## config.mk

```make
export PLATFORM = ihp-sg13g2
export DESIGN_NAME = mux_8to1_rr_flat
export DESIGN_NICKNAME = d
export VERILOG_FILES = /design/src/rtl/mux_8to1_rr_pkg.sv /design/src/rtl/mux_8to1_rr_if.sv /design/src/rtl/mux_8to1_rr_arb.sv /design/src/rtl/mux_8to1_rr.sv /design/src/flat_wrapper.sv
export SDC_FILE = /design/constraint.sdc
export NUM_CORES = 1
export LEC_CHECK = 0
export BUFFER_PORTS_ARGS = -buffer_cell sg13g2_buf_2
export CORE_MARGIN = 20
export CORE_UTILIZATION = 50
export DETAILED_ROUTE_END_ITERATION = 8
export MAX_ROUTING_LAYER = Metal4
export PLACE_DENSITY = 0.77
export SLEW_MARGIN = 0
export SYNTH_ARGS = -nofsm -noshare
export SYNTH_HDL_FRONTEND = slang
export SYNTH_SLANG_ARGS = --single-unit
```

## constraint.sdc

```tcl
create_clock -name clk -period 4.57 [get_ports clk]
set_input_delay 1.371 -clock clk [delete_from_list [all_inputs] [get_ports clk]]
set_output_delay 1.371 -clock clk [all_outputs]
set_load 0.005 [all_outputs]
```

## src/rtl/mux_8to1_rr_pkg.sv

```systemverilog
// Shared constants and helpers for the 8-way round-robin stream merge.
package mux_pkg;
   localparam int N_CH  = 8;
   localparam int SEL_W = 3;

   function automatic logic [SEL_W-1:0] onehot_to_idx(input logic [N_CH-1:0] oh);
      logic [SEL_W-1:0] idx;
      idx = '0;
      for (int i = 0; i < N_CH; i++)
         if (oh[i]) idx = idx | SEL_W'(i);
      return idx;
   endfunction
endpackage

```

## src/rtl/mux_8to1_rr_if.sv

```systemverilog
// Stream bundle: eight valid/ready input channels and one tagged output stream.
interface mux_8to1_rr_if #(
   parameter int WIDTH = 8
) ();
   logic [mux_pkg::N_CH-1:0]             in_valid;
   logic [mux_pkg::N_CH-1:0][WIDTH-1:0]  in_data;
   logic [mux_pkg::N_CH-1:0]             in_ready;
   logic                                 out_valid;
   logic [WIDTH-1:0]                     out_data;
   logic [mux_pkg::SEL_W-1:0]            out_sel;
   logic                                 out_ready;

   // master = producer/consumer environment, slave = the multiplexer
   modport master (
      output in_valid, in_data, out_ready,
      input  in_ready, out_valid, out_data, out_sel
   );
   modport slave (
      input  in_valid, in_data, out_ready,
      output in_ready, out_valid, out_data, out_sel
   );
endinterface

```

## src/rtl/mux_8to1_rr_arb.sv

```systemverilog
// Round-robin 8-way arbiter; owns the priority pointer, which moves only on an actual grant.
module rr_arbiter_8
   import mux_pkg::*;
(
   input  logic             clk,
   input  logic             rst,
   input  logic [N_CH-1:0]  req,
   input  logic             advance,
   output logic [N_CH-1:0]  gnt,
   output logic [SEL_W-1:0] gnt_idx
);
   logic [SEL_W-1:0] last_q, last_d;
   logic [SEL_W-1:0] scan_idx;

   // Scan starting one past the last winner; the 3-bit add wraps 7->0 for free.
   always_comb begin
      gnt      = '0;
      scan_idx = '0;
      for (int k = 1; k <= N_CH; k++) begin
         scan_idx = last_q + SEL_W'(k);
         if (req[scan_idx] && (gnt == '0)) gnt[scan_idx] = 1'b1;
      end
   end

   always_comb begin
      gnt_idx = onehot_to_idx(gnt);
      last_d  = last_q;
      if (advance && (gnt != '0)) last_d = gnt_idx;
   end

   always_ff @(posedge clk) begin
      if (rst) last_q <= SEL_W'(N_CH - 1);
      else     last_q <= last_d;
   end
endmodule

```

## src/rtl/mux_8to1_rr.sv

```systemverilog
// Round-robin 8-to-1 stream merge with a registered, source-tagged output word.
module mux_8to1_rr
   import mux_pkg::*;
#(
   parameter int WIDTH = 8
) (
   input  logic          clk,
   input  logic          rst,
   mux_8to1_rr_if.slave  bus
);
   logic             out_valid_q, out_valid_d;
   logic [WIDTH-1:0] out_data_q,  out_data_d;
   logic [SEL_W-1:0] out_sel_q,   out_sel_d;
   logic             load, win, adv;
   logic [N_CH-1:0]  gnt;
   logic [SEL_W-1:0] gnt_idx;

   rr_arbiter_8 u_arb (
      .clk     (clk),
      .rst     (rst),
      .req     (bus.in_valid),
      .advance (adv),
      .gnt     (gnt),
      .gnt_idx (gnt_idx)
   );

   // Output stage takes a new word when empty or being drained this cycle.
   always_comb begin
      load        = ~out_valid_q | bus.out_ready;
      win         = |gnt;
      adv         = load & win & ~rst;
      bus.in_ready = (load && !rst) ? gnt : '0;

      out_valid_d = out_valid_q;
      out_data_d  = out_data_q;
      out_sel_d   = out_sel_q;
      if (load) begin
         if (win) begin
            out_valid_d = 1'b1;
            out_data_d  = bus.in_data[gnt_idx];
            out_sel_d   = gnt_idx;
         end else begin
            out_valid_d = 1'b0;
         end
      end
   end

   always_ff @(posedge clk) begin
      if (rst) begin
         out_valid_q <= 1'b0;
         out_data_q  <= '0;
         out_sel_q   <= '0;
      end else begin
         out_valid_q <= out_valid_d;
         out_data_q  <= out_data_d;
         out_sel_q   <= out_sel_d;
      end
   end

   assign bus.out_valid = out_valid_q;
   assign bus.out_data  = out_data_q;
   assign bus.out_sel   = out_sel_q;
endmodule

```

## src/flat_wrapper.sv

```systemverilog
// flat-port wrapper written by rule: the top's interface ports become plain ports
module mux_8to1_rr_flat import mux_pkg::*;
#(
   parameter int WIDTH = 8
)
  (clk, rst, bus_in_valid, bus_in_data, bus_out_ready, bus_in_ready, bus_out_valid, bus_out_data, bus_out_sel);
  mux_8to1_rr_if #(.WIDTH(WIDTH)) bus_i ();
  input  logic clk;
  input  logic rst;
  input wire logic [$bits(bus_i.in_valid)-1:0] bus_in_valid;
  input wire logic [$bits(bus_i.in_data)-1:0] bus_in_data;
  input wire logic [$bits(bus_i.out_ready)-1:0] bus_out_ready;
  output wire logic [$bits(bus_i.in_ready)-1:0] bus_in_ready;
  output wire logic [$bits(bus_i.out_valid)-1:0] bus_out_valid;
  output wire logic [$bits(bus_i.out_data)-1:0] bus_out_data;
  output wire logic [$bits(bus_i.out_sel)-1:0] bus_out_sel;
  assign bus_i.in_valid = bus_in_valid;
  assign bus_i.in_data = bus_in_data;
  assign bus_i.out_ready = bus_out_ready;
  assign bus_in_ready = bus_i.in_ready;
  assign bus_out_valid = bus_i.out_valid;
  assign bus_out_data = bus_i.out_data;
  assign bus_out_sel = bus_i.out_sel;
  mux_8to1_rr #(.WIDTH(WIDTH)) u_core (.clk(clk), .rst(rst), .bus(bus_i));
endmodule
```

==> metrics.csv <==
metric,value,unit
final_antenna_net_count,0,
die_ar,22100,um2
clock_sinks,15,
vias,5067,
rsz0062_at_grt,yes,
max-clock-path-buffers,2,
cell_types_occupying_the_most_area_after_synthesis,"sg13g2_dfrbpq_1, sg13g2_a221oi_1, sg13g2_o21ai_1",
startpoint_type,input port,
number_of_remaining_drc_errors,0,
number_of_antenna_violations_at_the_first_check_in_global_routing,0,
fp-row-count,28,
syn-instance-count,521,
timing.rr.start,u_core.u_arb.last_q[2]$_SDFFE_PP1P_,
drt_first_pass_iters,5,
status,"finished, violations left",
floorplan.io_pins,95,
maxSlewHeadroom,0.817,
first_global_vias,4705,
synth-warning-count,1,
yosys.cell_count.top_type,sg13g2_nor2_1,
synthDominantAreaCellType,sg13g2_dfrbpq_1,
ys_types,38,
drive_gt1_frac,0.185,
dominantRegCellSynth,sg13g2_dfrbpq_1,
grt_max_degree,9,
dp_hpwl,16200,um
cp-startpoint,bus_in_valid[7],
finalHoldViolations,0,
global_route.usage.total,0.164,
hold-worst-slack,0.306,ns
grt_first_pass_wirelength,30000,um
drt_iter0_drc,499,
num_tap_cells,0,
pins_over_their_fanout_limit,0,
area.growth.synth_to_final,33.5,%
cts_buffers,5,
finalMaxSlewViolations,0,
io_buffer_count,94,
cts_tree,built,
endpoint_kind,primary output,
initial_core_util,0.514,
viasPerCell,6.50,
die_h,149,um
layout_worst_path_cycle_share,1.09,
setup_slack_after_layout,-0.401,ns
clkSlewWorstSetupHoldPaths,0.04,ns
timing.clock.skew,0.00238,ns
placement.cell_area,7420,um2
layout_min_cycle_time,4.97,ns
yosysTopAreaCellShare,0.124,
cp_data_arrival_time,3.60,ns
fp.dieW,149,um
min_path_type,reg -> reg,
clk-insertion-delay-late,0.18,ns
cp_max_fo,6,
worstHoldStart,u_core.bus.out_sel[2]$_SDFFE_PP0P_,
final-setup-viol-count,8,
post_synth_top_cells,"sg13g2_nor2_1, sg13g2_o21ai_1, sg13g2_a221oi_1, sg13g2_inv_1",
syn-cell-area,5900,um2
synth_seq_cells,15,
violated_checks,setup timing,
synth_sequential_area_ratio,0.124,
grt_overflow,0,
number_of_violations_of_the_max_capacitance_limit,0,
cts.root.buffer_cell,sg13g2_buf_4,
fmax,0.201,GHz
n_antenna_cell,0,
std_cell_core_area,11500,um2
worst_slew_pin_slew,0.459,ns
critPathKind,in -> out,
final_net_count,855,
wl,19700,um
required,3.20,ns
final_cell_area,7880,um2
mean_routed_wirelength_per_cell,25.2,um
syn_area_per_cell,11.3,um2
h_tree_depth,2,
place_congestion,0.636,
cell type report:
type / instances / area, um2
inverter: 43 / 238
fill: 608 / 3600
sequential: 15 / 735
tie: 15 / 109
clock inverter: 1 / 5.44
multi-input combinational: 409 / 4320
timing repair buffer: 291 / 2400
clock buffer: 5 / 72.6
cells by family after synthesis:
| kind of cell | Yosys count | synth area share |
|---|---|---|
| AOI/OAI and AO/OA | 152 | 0.285 |
| xor gates and xnor gates | 2 | 0.00492 |
| buffers and inverters | 96 | 0.149 |
| DFF | 15 | 0.124 |
| muxes | 19 | 0.0652 |
| other | 1 | 0.00123 |
| and+or+nand+nor | 236 | 0.370 |
cells in the final DEF (no fill, tap or decap), types with 6 or more instances in the layout:
cell type	synthesis	final
sg13g2_dfrbpq_1	15	15
sg13g2_o21ai_1	51	51
sg13g2_tiehi	1	15
sg13g2_a22oi_1	10	10
sg13g2_a21oi_1	34	33
sg13g2_nand4_1	19	19
sg13g2_nand3_1	17	17
sg13g2_nand2b_1	13	13
sg13g2_a21o_1	12	11
sg13g2_or2_1	7	7
sg13g2_nand2_1	34	32
sg13g2_inv_1	41	42
sg13g2_a221oi_1	41	41
sg13g2_and4_1	9	8
sg13g2_buf_2	17	111
sg13g2_nor2b_1	26	26
sg13g2_buf_1	24	176
sg13g2_nor4_1	10	8
sg13g2_mux2_1	17	17
sg13g2_and3_1	7	7
sg13g2_and2_1	20	20
sg13g2_nor3_1	6	6
sg13g2_nor2_1	54	54
metrics by stage:
step	setup slack (ns)	cells	setup TNS, ns	util
floorplan	-0.124	535	-0.709	-
global placement	-0.293	739	-2.11	0.647
detailed placement	-0.373	739	-2.76	0.647
CTS	-0.270	770	-1.97	0.680
global route	-0.514	779	-3.88	0.686
finish	-0.401	779	-2.78	0.686
critical path, cell delays in order:
cell,delay [ns]
sg13g2_buf_8,0.06
sg13g2_mux2_1,0.12
sg13g2_a22oi_1,0.16
sg13g2_buf_2,0.15
sg13g2_nand4_1,0.15
sg13g2_a21o_1,0.19
sg13g2_buf_8,0.10
sg13g2_nand4_1,0.09
sg13g2_nor4_2,0.07
sg13g2_a221oi_1,0.15
sg13g2_buf_2,0.13
sg13g2_buf_1,0.08
sg13g2_buf_1,0.08
sg13g2_buf_1,0.08
sg13g2_buf_1,0.09
sg13g2_buf_1,0.08
sg13g2_buf_1,0.09
sg13g2_nand3_1,0.13
sg13g2_a21oi_1,0.10
sg13g2_nor2_1,0.05
sg13g2_buf_2,0.09
path summary, 6_finish.rpt:
check / depth (start not counted) / endpoint / slack (ns)
max: 21 / bus_in_ready[6] / -0.40
min: 2 / u_core.bus.out_sel[2]$_SDFFE_PP0P_ / 0.31
max reg2reg: 25 / u_core.bus.out_data[7]$_SDFFE_PP0P_ / 0.83
min reg2reg: 2 / u_core.bus.out_sel[2]$_SDFFE_PP0P_ / 0.31
layer usage:
layer | global-route usage | wire [um] | share of wire | vias up
Metal1 | - | - | - | 2378
Metal2 | 0.314 | 9650 | 0.49 | 2284
Metal3 | 0.167 | 7760 | 0.39 | 405
Metal4 | 0.00849 | 2260 | 0.11 | 0
Metal5 | - | 0 | 0 | -
flip-flops by register name, summed over array words and instances (netlist names):
| signal | count |
|---|---|
| u_core.bus.out_sel | 3 |
| u_core.u_arb.last_q | 3 |
| u_core.bus.out_data | 8 |
| u_core.bus.out_valid | 1 |
what timing repair did:
| action | CTS | global route |
|---|---|---|
| gates cloned | 0 | 0 |
| hold buffers | 0 | 0 |
| endpoints found under the setup margin | 8 | 16 |
| pin swaps | 14 | 12 |
| gates resized for setup | 10 | 4 |
| setup buffers | 25 | 9 |
Power is not shown: default switching activity piles up to over one toggle a cycle in this logic, so the estimate is an artifact.
